**config.mk**
```make
export PLATFORM = asap7
export DESIGN_NAME = jk_reg_bank
export DESIGN_NICKNAME = d
export VERILOG_FILES = /design/src/rtl/jk_pkg.sv /design/src/rtl/jk_cell.sv /design/src/rtl/jk_reg_bank.sv
export SDC_FILE = /design/constraint.sdc
export NUM_CORES = 1
export LEC_CHECK = 0
export BUFFER_PORTS_ARGS = -buffer_cell BUFx2_ASAP7_75t_R
export CAP_MARGIN = 20
export CORE_MARGIN = 0.75
export CORE_UTILIZATION = 53
export CORNER = WC
export DETAILED_ROUTE_END_ITERATION = 8
export PLACE_DENSITY = 0.84
export SYNTH_ARGS = -nofsm -noshare
export SYNTH_HDL_FRONTEND = slang
export SYNTH_SLANG_ARGS = --single-unit
```
**constraint.sdc**
```tcl
# times in ps, capacitances in fF
create_clock -name clk -period 510 [get_ports clk]
set_input_delay 25.5 -clock clk [delete_from_list [all_inputs] [get_ports clk]]
set_output_delay 25.5 -clock clk [all_outputs]
set_load 2 [all_outputs]
```
**src/rtl/jk_pkg.sv**
```systemverilog
// Purpose: shared mode encodings for the JK register bank.
// Latency: n/a (constants only).
// Backpressure: none; no flow control in this block.
package jk_pkg;

    localparam logic [1:0] MODE_JK = 2'b00;  // per-bit J/K pass-through
    localparam logic [1:0] MODE_UP = 2'b01;  // binary up-counter
    localparam logic [1:0] MODE_DN = 2'b10;  // binary down-counter
    localparam logic [1:0] MODE_SH = 2'b11;  // shift left, serial input into bit 0

endpackage

```
**src/rtl/jk_cell.sv**
```systemverilog
// Purpose: single JK flip-flop with update enable and synchronous reset value.
// Latency: one clock from j/k to q.
// Backpressure: none; en=0 holds state.
// Ports: clk, rst (sync, active-high), en, j, k -> q.
module jk_cell #(
    parameter logic RST_VAL = 1'b0
) (
    input  logic clk,
    input  logic rst,
    input  logic en,
    input  logic j,
    input  logic k,
    output logic q
);

    always_ff @(posedge clk) begin
        if (rst) begin
            q <= RST_VAL;
        end else if (en) begin
            case ({j, k})
                2'b01:   q <= 1'b0;
                2'b10:   q <= 1'b1;
                2'b11:   q <= ~q;
                default: q <= q;
            endcase
        end
    end

endmodule

```
**src/rtl/jk_reg_bank.sv**
```systemverilog
// Purpose: bank of WIDTH JK cells operating as JK register, up/down counter or shifter.
// Latency: one clock inputs->q, zero q/mode->tc, one clock q change->chg.
// Backpressure: none; en=0 holds all state and clears chg.
// Ports: clk, rst, en, mode[1:0], j/k[WIDTH-1:0] -> q, qb, tc, chg.
module jk_reg_bank
    import jk_pkg::*;
#(
    parameter int                 WIDTH   = 4,
    parameter logic [WIDTH-1:0]   RST_VAL = '0
) (
    input  logic             clk,
    input  logic             rst,
    input  logic             en,
    input  logic [1:0]       mode,
    input  logic [WIDTH-1:0] j,
    input  logic [WIDTH-1:0] k,
    output logic [WIDTH-1:0] q,
    output logic [WIDTH-1:0] qb,
    output logic             tc,
    output logic             chg
);

    logic [WIDTH-1:0] up_t;       // bit toggles when all lower bits are 1
    logic [WIDTH-1:0] dn_t;       // bit toggles when all lower bits are 0
    logic [WIDTH-1:0] shift_src;  // value each bit takes in shift mode
    logic [WIDTH-1:0] eff_j;
    logic [WIDTH-1:0] eff_k;
    logic [WIDTH-1:0] flip;       // bits that will change on the next enabled edge
    logic             sin;

    always_comb begin
        up_t    = '0;
        dn_t    = '0;
        up_t[0] = 1'b1;
        dn_t[0] = 1'b1;
        for (int i = 1; i < WIDTH; i++) begin
            up_t[i] = up_t[i-1] & q[i-1];
            dn_t[i] = dn_t[i-1] & ~q[i-1];
        end
    end

    assign sin       = j[0] & ~k[0];
    assign shift_src = {q[WIDTH-2:0], sin};

    // Every mode is mapped onto per-cell J/K: counting uses J=K=toggle,
    // shifting uses set/clear from the neighbour so each cell loads a value.
    always_comb begin
        eff_j = j;
        eff_k = k;
        case (mode)
            MODE_UP: begin
                eff_j = up_t;
                eff_k = up_t;
            end
            MODE_DN: begin
                eff_j = dn_t;
                eff_k = dn_t;
            end
            MODE_SH: begin
                eff_j = shift_src;
                eff_k = ~shift_src;
            end
            default: begin
                eff_j = j;
                eff_k = k;
            end
        endcase
    end

    // A cell changes exactly when it is set while 0 or cleared/toggled while 1.
    assign flip = (eff_j & ~q) | (eff_k & q);

    for (genvar gi = 0; gi < WIDTH; gi++) begin : g_cell
        jk_cell #(
            .RST_VAL (RST_VAL[gi])
        ) u_cell (
            .clk (clk),
            .rst (rst),
            .en  (en),
            .j   (eff_j[gi]),
            .k   (eff_k[gi]),
            .q   (q[gi])
        );
    end

    always_ff @(posedge clk) begin
        if (rst) begin
            chg <= 1'b0;
        end else if (en) begin
            chg <= |flip;
        end else begin
            chg <= 1'b0;
        end
    end

    assign qb = ~q;
    assign tc = ((mode == MODE_UP) && (&q)) || ((mode == MODE_DN) && (~|q));

endmodule

```
After elaboration in Yosys (flattened, before gate mapping)
Index checks and enable logic that the tools add are counted.
- output and inout bits: 10
- input port bits: 13
- logic and storage cells: 58
- bits in registers: 5
- bitwise gates (word level): 16
- reduce and logical (&&, ||, !) cells: 16
- equality and inequality tests: 15
- multiplexer cells: 6
- operators with widths (kind ; count):
    case mux 4 bit (3 select lines) ; 2
    == test 2 bit (second input constant) ; 10
    case mux 1 bit (3 select lines) ; 4
    nonzero test 3 bit ; 4
    == test 2 x 1 -> 1 bit (second input constant) ; 5
    AND 4 bit ; 2
    inverter 4 bit ; 2
    AND reduction 2 bit ; 4
    OR reduction 4 bit ; 2
    inverter 1 bit ; 6
    AND 1 bit ; 5
    bitwise OR 4 bit ; 1
    AND reduction 4 bit ; 1
    logical AND 1 bit ; 2
    OR reduction 2 bit ; 1
    zero test 1 bit ; 1
    logical OR 1 bit ; 1

Longest topological paths before layout
Gate-level depths: netlist (run 1).
- word-level depth: 7
- depth in mapped cells: 6
- gate-level depth less buffers: 5

Hierarchy
From an unflattened synthesis (run 1), not the netlist that was laid out.
- cells, all modules: 80
- area total of the unflattened synthesis: 8.631 sq um
- modules (own cells, without submodules) (module ; area an instance (sq um) ; times used ; cells each):
    jk_reg_bank ; 5.890 ; 1 ; 56
    jk_cell ; 0.685 ; 4 ; 6

Least setup slack after synthesis (run 1)
OpenSTA, ideal clock, no wires.
- path kind: register to register
- start point: reg g_cell[0].u_cell.q
- end point: reg g_cell[2].u_cell.q
- slack: 144.6 ps
- arrival: 357.4 ps
- buffers on the path: 1
- stages on the path, launching flop included: 7
- cells stage by stage: DFFHQNx1 -> AND2x2 -> AO22x1 -> AO21x1 -> AO21x1 -> OA211x2 -> BUFx6f
- word-level cells in the longest chain between the ends: 6
- RTL lines (item ; line ; RTL):
    start: declaration ; jk_cell.sv:13 ; output logic q
    start signal: assignment ; jk_cell.sv:23 ; 2'b11: q <= ~q;
    start signal: assignment ; jk_cell.sv:24 ; default: q <= q;
    inverter 1 bit ; jk_reg_bank.sv:38 ; dn_t[i] = dn_t[i-1] & ~q[i-1];
    AND 1 bit ; jk_reg_bank.sv:38 ;
    case mux 4 bit (3 select lines) ; jk_reg_bank.sv:50 ; case (mode)
    == test 2 x 1 -> 1 bit / == test 2 bit (equally long branches) ; jk_cell.sv:20 ; case ({j, k})
    nonzero test 3 bit (no source line) ; -- ;
    AND reduction 2 bit (no source line) ; -- ;
    end signal: assignment ; jk_cell.sv:23 ;
    end signal: assignment ; jk_cell.sv:24 ;
    end: declaration ; jk_cell.sv:13 ;
Several ways; a longest one is shown, not always the timed one.
A chain may end at the register's enable or synchronous reset.

Final worst setup path (run 1)
- start point: reg g_cell[0].u_cell.q
- end point: out tc
- word-level cells in the longest chain between the ends: 4
- RTL lines (item ; line ; RTL):
    OR reduction 4 bit ; jk_reg_bank.sv:97 ; assign tc = ((mode == MODE_UP) && (&q)) || ((mode == MODE_DN) && (~|q));
    zero test 1 bit ; jk_reg_bank.sv:97 ;
    logical AND 1 bit ; jk_reg_bank.sv:97 ;
    logical OR 1 bit (*) ; jk_reg_bank.sv:97 ;
    end: declaration ; jk_reg_bank.sv:19 ; output logic tc,
Mark *: on every way between the ends. The rest lies on a longest branch, timed or not.

==> results of run 1 <==
[how the worst min path moves through the flow]
| stage | start | to | slack (ps) | cells after the start |
|---|---|---|---|---|
| after floorplan | rst | g_cell[1].u_cell.q$_SDFFE_PP0P_ | 17 | 1 |
| after global placement | rst | g_cell[1].u_cell.q$_SDFFE_PP0P_ | 44 | 2 |
| after detailed placement | rst | g_cell[1].u_cell.q$_SDFFE_PP0P_ | 45 | 2 |
| after CTS | rst | g_cell[1].u_cell.q$_SDFFE_PP0P_ | 11 | 3 |
| after global routing | rst | g_cell[1].u_cell.q$_SDFFE_PP0P_ | 12 | 3 |
| final | rst | g_cell[1].u_cell.q$_SDFFE_PP0P_ | 12 | 3 |
[final cells by class]
cell class                 count  area, µm²
clock buffer                   4      0.292
multi-input combinational     53       5.61
tap                           28      0.816
timing repair buffer          24       1.75
fill                         100       4.59
sequential                     5       1.46
inverter                      12      0.583
[flip-flops by register name (all words and copies together) (netlist names)]
name / count
chg: 1
g_cell.u_cell.q: 4
[cell families (layout without fill, tap and decap cells)]
group	after synthesis	after routing	synth area share, %
AOI/OAI and AO/OA	31	31	41.9
and+or+nand+nor	22	22	23.9
buffers and inverters	22	40	17.1
DFF	5	5	17.1
[worst register-to-register path: cells and delay by family (launching register included)]
family | cells | stage delay, ps
compound gates | 4 | 175
simple gates | 1 | 63
flops | 1 | 131
[metrics by stage]
stage,hold slack [ps],std cells
2_1_floorplan,16.8,80
3_3_place_gp,43.9,121
3_5_place_dp,44.8,121
4_1_cts,11.1,126
5_1_grt,11.7,126
6_report,11.7,126
[routing by layer]
metal | GRT usage, % | wire length [µm] | vias to the layer above
M7 | 0 | 0 | -
M6 | 0 | 0 | 0
M5 | 1.24 | 5 | 0
M4 | 2.97 | 15 | 12
M3 | 15.7 | 88 | 53
M2 | 18.1 | 63 | 404
M1 | - | - | 320
[placed cells by master, fill, tap and decap left out, types with 2 or more instances in the layout]
cell type / Yosys / routed
OR3x1_ASAP7_75t_R: 4 / 4
AO21x1_ASAP7_75t_R: 6 / 6
AND3x1_ASAP7_75t_R: 3 / 3
BUFx2_ASAP7_75t_R: 6 / 28
OA211x2_ASAP7_75t_R: 8 / 8
DFFHQNx1_ASAP7_75t_R: 5 / 5
NOR2x1_ASAP7_75t_R: 2 / 2
AND2x2_ASAP7_75t_R: 3 / 3
AND4x1_ASAP7_75t_R: 2 / 2
OA21x2_ASAP7_75t_R: 3 / 3
OAI21x1_ASAP7_75t_R: 3 / 3
NAND2x1_ASAP7_75t_R: 4 / 4
AO221x1_ASAP7_75t_R: 2 / 2
AOI21x1_ASAP7_75t_R: 6 / 6
INVx1_ASAP7_75t_R: 10 / 10
[power groups by stage]
stage               registers [W]  logic (W)  clock network [W]
floorplan               0.0000115  0.0000120                  0
global placement        0.0000120  0.0000140                  0
detailed placement      0.0000120  0.0000141                  0
CTS                     0.0000118  0.0000143          0.0000100
global route            0.0000119  0.0000150          0.0000104
finish                  0.0000118  0.0000142          0.0000100
[what timing repair did]
item / CTS / global route
hold buffers: 1 / 0
hold endpoints to repair: 1 / 0
setup endpoints to repair: 0 / 0
==> run metrics, run 1 <==
result of the run finished clean; area of placed instances about 10 µm²; post-CTS resize count 0; startpoint of the worst-slack reg-to-reg timing path g_cell[0].u_cell.q$_SDFFE_PP0P_; global route overflow 0; global placement routability congestion 0.527; largest driver fanout on the critical path 10; highest-delay cell along the critical path DFFHQNx1_ASAP7_75t_R; sinks on the clock net 5; fraction of layout instances using a drive strength above 1 46.9%; startpoint of the worst setup timing path g_cell[0].u_cell.q$_SDFFE_PP0P_; cell with the most instances after synthesis INVx1_ASAP7_75t_R; proportion of synthesized flip-flops having asynchronous set or reset 0%; Setup WS pre-CTS roughly 140 ps; pin count of the biggest net entering global routing 14; setup slack on the worst flop-to-flop path 136 ps; number of buffer and inverter instances along the worst setup path 2; Reg clk slew, reported paths 19 ps; routed wire length 172 µm; Crit. path cell count 5; cell leakage power approximately 120 nW; fmax 2450 MHz; Detail Route Antenna Nets 0; startpoint type of the worst setup path flop; number of global-route vias before repair 727; Worst Max-Slew Pin Slew 152 ps; number of buffer cells added on primary ports 22; count of mapped cells out of synthesis 80; CP Cell Sequence AND2x2 -> AND5x1 -> INVx1 -> OAI21x1 -> BUFx2; CTS tree built; Unique masters post-synth 27; final worst setup slack 101 ps; category of the worst setup path capture point output pin; max incr delay on CP 135 ps; Final Hold Viols 0; min cycle time layout 409 ps; Yosys reg bits 5; Worst Setup Path Type flop to output pin; per-cell via count in the routed design ~6.3; count of routing violations after the opening detailed-route iteration 21; detail-routed net length per standard cell about 1.4 µm; post-synthesis instance area 8.53 µm²; wire length of the first global-routing pass 293 µm; Clk Latency, worst-skew pair between 50 and 60 ps; All-Layer GR Usage 7.86%; maximum root-to-sink buffer count 2; worst hold path class primary input to flop; slew margin rel. 52.6%; post-detailed-route DRC marker count 0; num ports 23; Sw Share about 34%; Die Width 5.51 µm; switching pwr 0.0000123 W; number of standard-cell rows in the floorplan 14; Design Area, Final approximately 11 µm²; r2r worst-path depth 5; area grow syn2layout 23.3%; overall die height 5.51 µm; Area contributors post-synth DFFHQNx1_ASAP7_75t_R (17%), OA211x2_ASAP7_75t_R (11%), AOI21x1_ASAP7_75t_R (8.2%); RR Endpoint chg$_SDFF_PP0_; root buffer cell BUFx2_ASAP7_75t_R; endpoint of the most critical setup path tc; post-layout power 0.0000360 W; period utilisation layout 80.1%; arrival time at the worst endpoint 383 ps; Final Slew Violations 0; dominant delay contributor by cell family on the critical path flip-flops; final-layout setup total negative slack 0 ps; required time at the endpoint of the critical path 485 ps; Pwr Density 3430 nW/µm²; initial standard-cell utilization of the core between 50% and 60%; number of post-CTS setup repair buffers 0; sequential area share after synthesis 17.1%; antenna fix cells 0; number of maximum-capacitance constraint violations 0; fraction of the core area covered by cells at the end of the flow 69.6%; number of warnings reported in the yosys synthesis log 1; Seq pwr share 32.7%; logic gate share of total power between 30% and 40%; largest vdd supply drop ~1.1 mV; Post-Route Skew 2.24 ps; via count of the routed design 789; TritonCTS buffer count 3; part of the total power dissipated in the clock network 27.8%; count of final setup violators 0; average cell area after synthesis 0.107 µm²; DRT Pass-1 Iters 4; most frequent cells after synthesis INVx1_ASAP7_75t_R (10), OA211x2_ASAP7_75t_R (8), AO21x1_ASAP7_75t_R (6), AOI21x1_ASAP7_75t_R (6), BUFx2_ASAP7_75t_R (6); fraction of synthesized cell area taken by the top area cell type 17.1%; unrepaired setup endpoints after global routing false; dpl hpwl 133 µm; CTS H-tree depth 1; final net count 112; largest area contributor in the netlist DFFHQNx1_ASAP7_75t_R; most used flip-flop cell after synthesis DFFHQNx1_ASAP7_75t_R; Cell Int Power 0.0000236 W; Core Region 15.1 µm²; net count after synthesis 93; Total Die Area 30.4 µm²
No activity file was read; power rests on OpenSTA's default activity.
==> run 2: changes to the inputs <==
CORE_UTILIZATION = 50   (was 53)
PLACE_DENSITY = 0.8   (was 0.84)
clock period = 420 ps   (was 510 ps; I/O delays follow)
==> run metrics, run 2 (synthesis gave the netlist of run 1 again) <==
startpoint of the worst-slack reg-to-reg timing path g_cell[0].u_cell.q$_SDFFE_PP0P_; Routed M3 length 90 µm (+2.3%); logic gate share of total power 39.9% (+0.4 points); flip-flop count of the largest register after layout 4 (unchanged); number of maximum-capacitance constraint violations 0 (unchanged); via count of the routed design 803 (+1.8%); Post-Route Skew 3.11 ps (+0.868 ps); num ports 23 (unchanged); result of the run finished clean; initial standard-cell utilization of the core 51.3% (-5.2 points); fmax roughly 2600 MHz; most frequent standard cell in the layout excluding fill and tap cells BUFx2_ASAP7_75t_R; M4 routed wirelength 17 µm (+13%); final-layout setup total negative slack 0 ps (unchanged); arrival time at the worst endpoint 363 ps (-20 ps); Reg clk slew, reported paths 22 ps (+2 ps); TritonCTS buffer count 3 (unchanged); period utilisation layout between 90% and 100%; count of final setup violators 0 (unchanged); unrepaired setup endpoints after global routing false; startpoint of the worst setup timing path g_cell[0].u_cell.q$_SDFFE_PP0P_; hold path startpoint rst; largest driver fanout on the critical path 7 (-3); multi-input combinational cell area 5.61 µm² (unchanged); per-cell via count in the routed design 6.27 (+0.18%); number of fill cells 104 (+4.0%); Core Region 16.6 µm² (+10%); Final Hold Viols 0 (unchanged); maximum root-to-sink buffer count 2 (unchanged); overall die height 5.63 µm (+2.2%); DRT Pass-1 Iters 2 (-2); startpoint type of the worst setup path flop; slew margin rel. 51.0% (-1.6 points); switching pwr 0.0000153 W (+25%); CTS tree built; cell leakage power 120 nW (+2.0%); worst hold path class primary input to flop; global route overflow 0 (unchanged); Clk Latency, worst-skew pair 54 ps (about the same); number of buffer cells added on primary ports 22 (unchanged); detail-routed net length per standard cell 1.40 µm (+2.4%); number of global-route vias before repair 700 (-3.7%); final net count 112 (unchanged); Worst Setup Path Type flop to output pin; min cycle time layout 384 ps; number of standard-cell rows in the floorplan 15 (+1); CTS H-tree depth 1 (unchanged); Worst Max-Slew Pin Slew 157 ps (+5.04 ps); Die Width 5.63 µm (+2.2%); antenna fix cells 0 (unchanged); All-Layer GR Usage 7.70% (-0.16 points); part of the total power dissipated in the clock network 28.3% (+0.5 points); area occupied by registers 1.46 µm² (unchanged); post-detailed-route DRC marker count 0 (unchanged); fraction of the core area covered by cells at the end of the flow 64.0% (-5.6 points); sinks on the clock net 5 (unchanged); Pwr Density 4160 nW/µm² (+21%); category of the worst setup path capture point output pin; largest vdd supply drop 1.76 mV (+63%); Total Die Area 31.7 µm² (+4.4%); count of routing violations after the opening detailed-route iteration 9 (-57%); top library cells by usage in the layout, fill and taps aside BUFx2_ASAP7_75t_R (27), INVx1_ASAP7_75t_R (10), OA211x2_ASAP7_75t_R (8), AOI21x1_ASAP7_75t_R (6), AO21x1_ASAP7_75t_R (6); global placement routability congestion 0.482 (-8.5%); Final Slew Violations 0 (unchanged); Cell Int Power 0.0000289 W (+22%); dpl hpwl 140 µm (+4.9%); Detail Route Antenna Nets 0 (unchanged); fraction of layout instances using a drive strength above 1 46.9% (unchanged); WL M2 64 µm (+1.6%); register with the most flip-flops g_cell.u_cell.q; Sw Share 34.6% (+0.50 points); Seq pwr share 31.9% (-0.8 points); pin count of the biggest net entering global routing 14 (unchanged); wire length of the first global-routing pass 291 µm (-0.68%); routed wire length 179 µm (+4.1%); area grow syn2layout 24.8%; root buffer cell BUFx2_ASAP7_75t_R; Top Registers g_cell.u_cell.q (4), chg (1); required time at the endpoint of the critical path 399 ps (-85 ps)
## run 2: final timing paths
check                                     to  slack, ps  depth (start not counted)
max                                       tc         36                          5
min          g_cell[1].u_cell.q$_SDFFE_PP0P_          5                          3
max reg2reg                   chg$_SDFF_PP0_         58                          6
min reg2reg  g_cell[3].u_cell.q$_SDFFE_PP0P_        133                          2
## run 2: power by group through the flow
stage	sequential (W)	clock [W]	combinational, W
final	0.0000141	0.0000125	0.0000177
after global routing	0.0000142	0.0000133	0.0000185
after CTS	0.0000141	0.0000125	0.0000176
after detailed placement	0.0000144	0	0.0000175
after global placement	0.0000144	0	0.0000174
after floorplan	0.0000139	0	0.0000145
## run 2: critical path, cell delays in order, from the launching register on
cell	delay [ps]
DFFHQNx1_ASAP7_75t_R	117
AND2x2_ASAP7_75t_R	57
AND5x1_ASAP7_75t_R	64
INVx1_ASAP7_75t_R	19
OAI21x1_ASAP7_75t_R	13
BUFx2_ASAP7_75t_R	38
## run 2: per-layer routing
layer / global-route usage [%] / vias to the layer above / share of wire, %
M2: 15.5 / 416 / 36
M7: 0 / - / 0
M5: 2.45 / 0 / 3.9
M6: 0 / 0 / 0
M1: - / 320 / -
M3: 15.9 / 50 / 50
M4: 3.38 / 17 / 9.5
## run 2: cell type report
| cell class | count | area share, % |
|---|---|---|
| multi-input combinational | 53 | 52.7 |
| timing repair buffer | 24 | 17.1 |
| sequential | 5 | 13.7 |
| tap | 30 | 8.22 |
| inverter | 12 | 5.48 |
| clock buffer | 4 | 2.74 |
## run 2: what timing repair did
item / CTS / global route
hold buffers: 1 / 0
hold endpoints to repair: 1 / 0
setup buffers: 0 / 0
endpoints found under the setup margin: 0 / 0
gates resized for setup: 0 / 0
## run 2: metrics by stage
stage / instance area, µm² / hold WS [ps] / power, W / setup slack [ps] / instances
global placement: 10.3 / 40.2 / 0.0000318 / 64.0 / 123
detailed placement: 10.3 / 40.2 / 0.0000319 / 61.1 / 123
global route: 10.6 / 4.14 / 0.0000460 / 27.7 / 128
CTS: 10.6 / 4.20 / 0.0000442 / 39.1 / 128
finish: 10.6 / 4.94 / 0.0000443 / 36.2 / 128
floorplan: 8.53 / 12.3 / 0.0000284 / 54.6 / 80
==> run 3: changes to the inputs <==
==> constraint.sdc (replaced) <==
# times in ps, capacitances in fF
create_clock -name clk -period 430 [get_ports clk]
set_input_delay 43 -clock clk [delete_from_list [all_inputs] [get_ports clk]]
set_output_delay 43 -clock clk [all_outputs]
set_load 2 [all_outputs]
==> run metrics, run 3 (synthesis gave the netlist of run 1 again) <==
result of the run finished clean; detail-routed net length per standard cell 1.39 µm (-0.90%); final net count 111 (-0.89%); Pwr Density 4060 nW/µm² (-2.4%); fraction of layout instances using a drive strength above 1 46.4% (-0.55 points); Total Die Area 31.7 µm² (unchanged); final-layout setup total negative slack 0 ps (unchanged); post-detailed-route DRC marker count 0 (unchanged); hold buffers post-CTS 0 (-1); minimum hold slack 3.36 ps (-1.58 ps); root buffer cell BUFx2_ASAP7_75t_R; global route overflow 0 (unchanged); fmax 2460 MHz; unrepaired setup endpoints after global routing false; Top Registers g_cell.u_cell.q (4), chg (1); sinks on the clock net 5 (unchanged); TritonCTS buffer count 3 (unchanged); largest vdd supply drop 1.48 mV (-16%); register with the most flip-flops g_cell.u_cell.q; Worst Max-Slew Pin Slew 154 ps (-2.56 ps); per-cell via count in the routed design 6.17 (-1.7%); number of global-route vias before repair 756 (+8.0%); worst hold path class primary input to flop; Detail Route Antenna Nets 0 (unchanged); Worst Setup Path Type flop to output pin; flip-flop count of the largest register after layout 4 (unchanged); CTS tree built; area grow syn2layout 23.9%; Post-Route Skew 2.35 ps (-0.762 ps); cell leakage power 119 nW (-0.78%); post-CTS resize count 0 (unchanged); slew margin rel. 51.8% (+0.80 points); Final Slew Violations 0 (unchanged); Die Width 5.63 µm (unchanged); number of buffer cells added on primary ports 22 (unchanged); arrival time at the worst endpoint 363 ps (about the same); category of the worst setup path capture point output pin; number of post-CTS setup repair buffers 0 (unchanged); min cycle time layout 406 ps; number of standard-cell rows in the floorplan 15 (unchanged); global placement routability congestion 0.484 (+0.25%); Clk Latency, worst-skew pair 53 ps (about the same); DRT Pass-1 Iters 3 (+1); post-layout power 0.0000430 W (-3.1%); maximum root-to-sink buffer count 2 (unchanged); Core Region 16.6 µm² (unchanged); period utilisation layout 94.5%; via count of the routed design 783 (-2.5%); dpl hpwl 144 µm (+2.6%); required time at the endpoint of the critical path 387 ps (-12 ps); routed wire length 176 µm (-1.7%); Reg clk slew, reported paths 20 ps (about the same); num ports 23 (unchanged); largest driver fanout on the critical path 7 (unchanged); count of final setup violators 0 (unchanged); startpoint type of the worst setup path flop; wire length of the first global-routing pass 292 µm (+0.34%); All-Layer GR Usage 7.82% (+0.13 points); pin count of the biggest net entering global routing 14 (unchanged); top library cells by usage in the layout, fill and taps aside BUFx2_ASAP7_75t_R (26), INVx1_ASAP7_75t_R (10), OA211x2_ASAP7_75t_R (8), AOI21x1_ASAP7_75t_R (6), AO21x1_ASAP7_75t_R (6); Final Hold Viols 0 (unchanged); count of routing violations after the opening detailed-route iteration 17 (+8); antenna fix cells 0 (unchanged); overall die height 5.63 µm (unchanged); initial standard-cell utilization of the core 51.3% (unchanged); number of maximum-capacitance constraint violations 0 (unchanged); most frequent standard cell in the layout excluding fill and tap cells BUFx2_ASAP7_75t_R; CTS H-tree depth 1 (unchanged)
[run 3: cell types whose count changed in the layout (fill, tap and decap cells not counted)]
cell / before / now
BUFx2_ASAP7_75t_R: 27 / 26
[run 3: power breakdown]
group	switching [W]	internal (W)	leakage (nW)
clock	0.00000480	0.00000725	3.77
sequential	0.00000179	0.0000120	13.7
combinational	0.00000815	0.00000886	102
total	0.0000147	0.0000281	119
[run 3: area by class of cell]
type,count,area (µm²)
fillers,111,6.05
clock buffers,4,0.292
flip-flops and latches,5,1.46
well taps,30,0.875
repair buffers,23,1.75
multi-input cells,53,5.61
inverters,12,0.583
[run 3: metrics by stage]
stage / instances / cell area [µm²] / util (%) / setup slack (ps)
final: 127 / 10.6 / 63.6 / 23.7
after global routing: 127 / 10.6 / 63.6 / 13.6
after CTS: 127 / 10.6 / 63.6 / 27.3
after detailed placement: 123 / 10.3 / 61.8 / 64.5
after global placement: 123 / 10.3 / 61.8 / 67.0
after floorplan: 80 / 8.53 / - / 64.6
[run 3: worst paths after layout]
| kind | startpoint | end | slack, ps | depth (start not counted) |
|---|---|---|---|---|
| min | rst | g_cell[1].u_cell.q$_SDFFE_PP0P_ | 3 | 2 |
| max reg2reg | g_cell[0].u_cell.q$_SDFFE_PP0P_ | chg$_SDFF_PP0_ | 68 | 6 |
| min reg2reg | g_cell[3].u_cell.q$_SDFFE_PP0P_ | g_cell[3].u_cell.q$_SDFFE_PP0P_ | 131 | 2 |
| max | g_cell[0].u_cell.q$_SDFFE_PP0P_ | tc | 24 | 5 |
[run 3: critical path: stages, from the launching register on]
cell                  delay (ps)
DFFHQNx1_ASAP7_75t_R         119
AND2x2_ASAP7_75t_R            58
AND5x1_ASAP7_75t_R            64
INVx1_ASAP7_75t_R             19
OAI21x1_ASAP7_75t_R           12
BUFx2_ASAP7_75t_R             38
[run 3: routing by layer]
layer / up-vias / GRT usage (%) / wire (µm)
M4: 18 / 3.09 / 14
M5: 0 / 3.82 / 8
M1: 318 / - / -
M3: 40 / 15.9 / 92
M2: 407 / 15.2 / 60
M6: 0 / 0 / 0
M7: - / 0 / 0
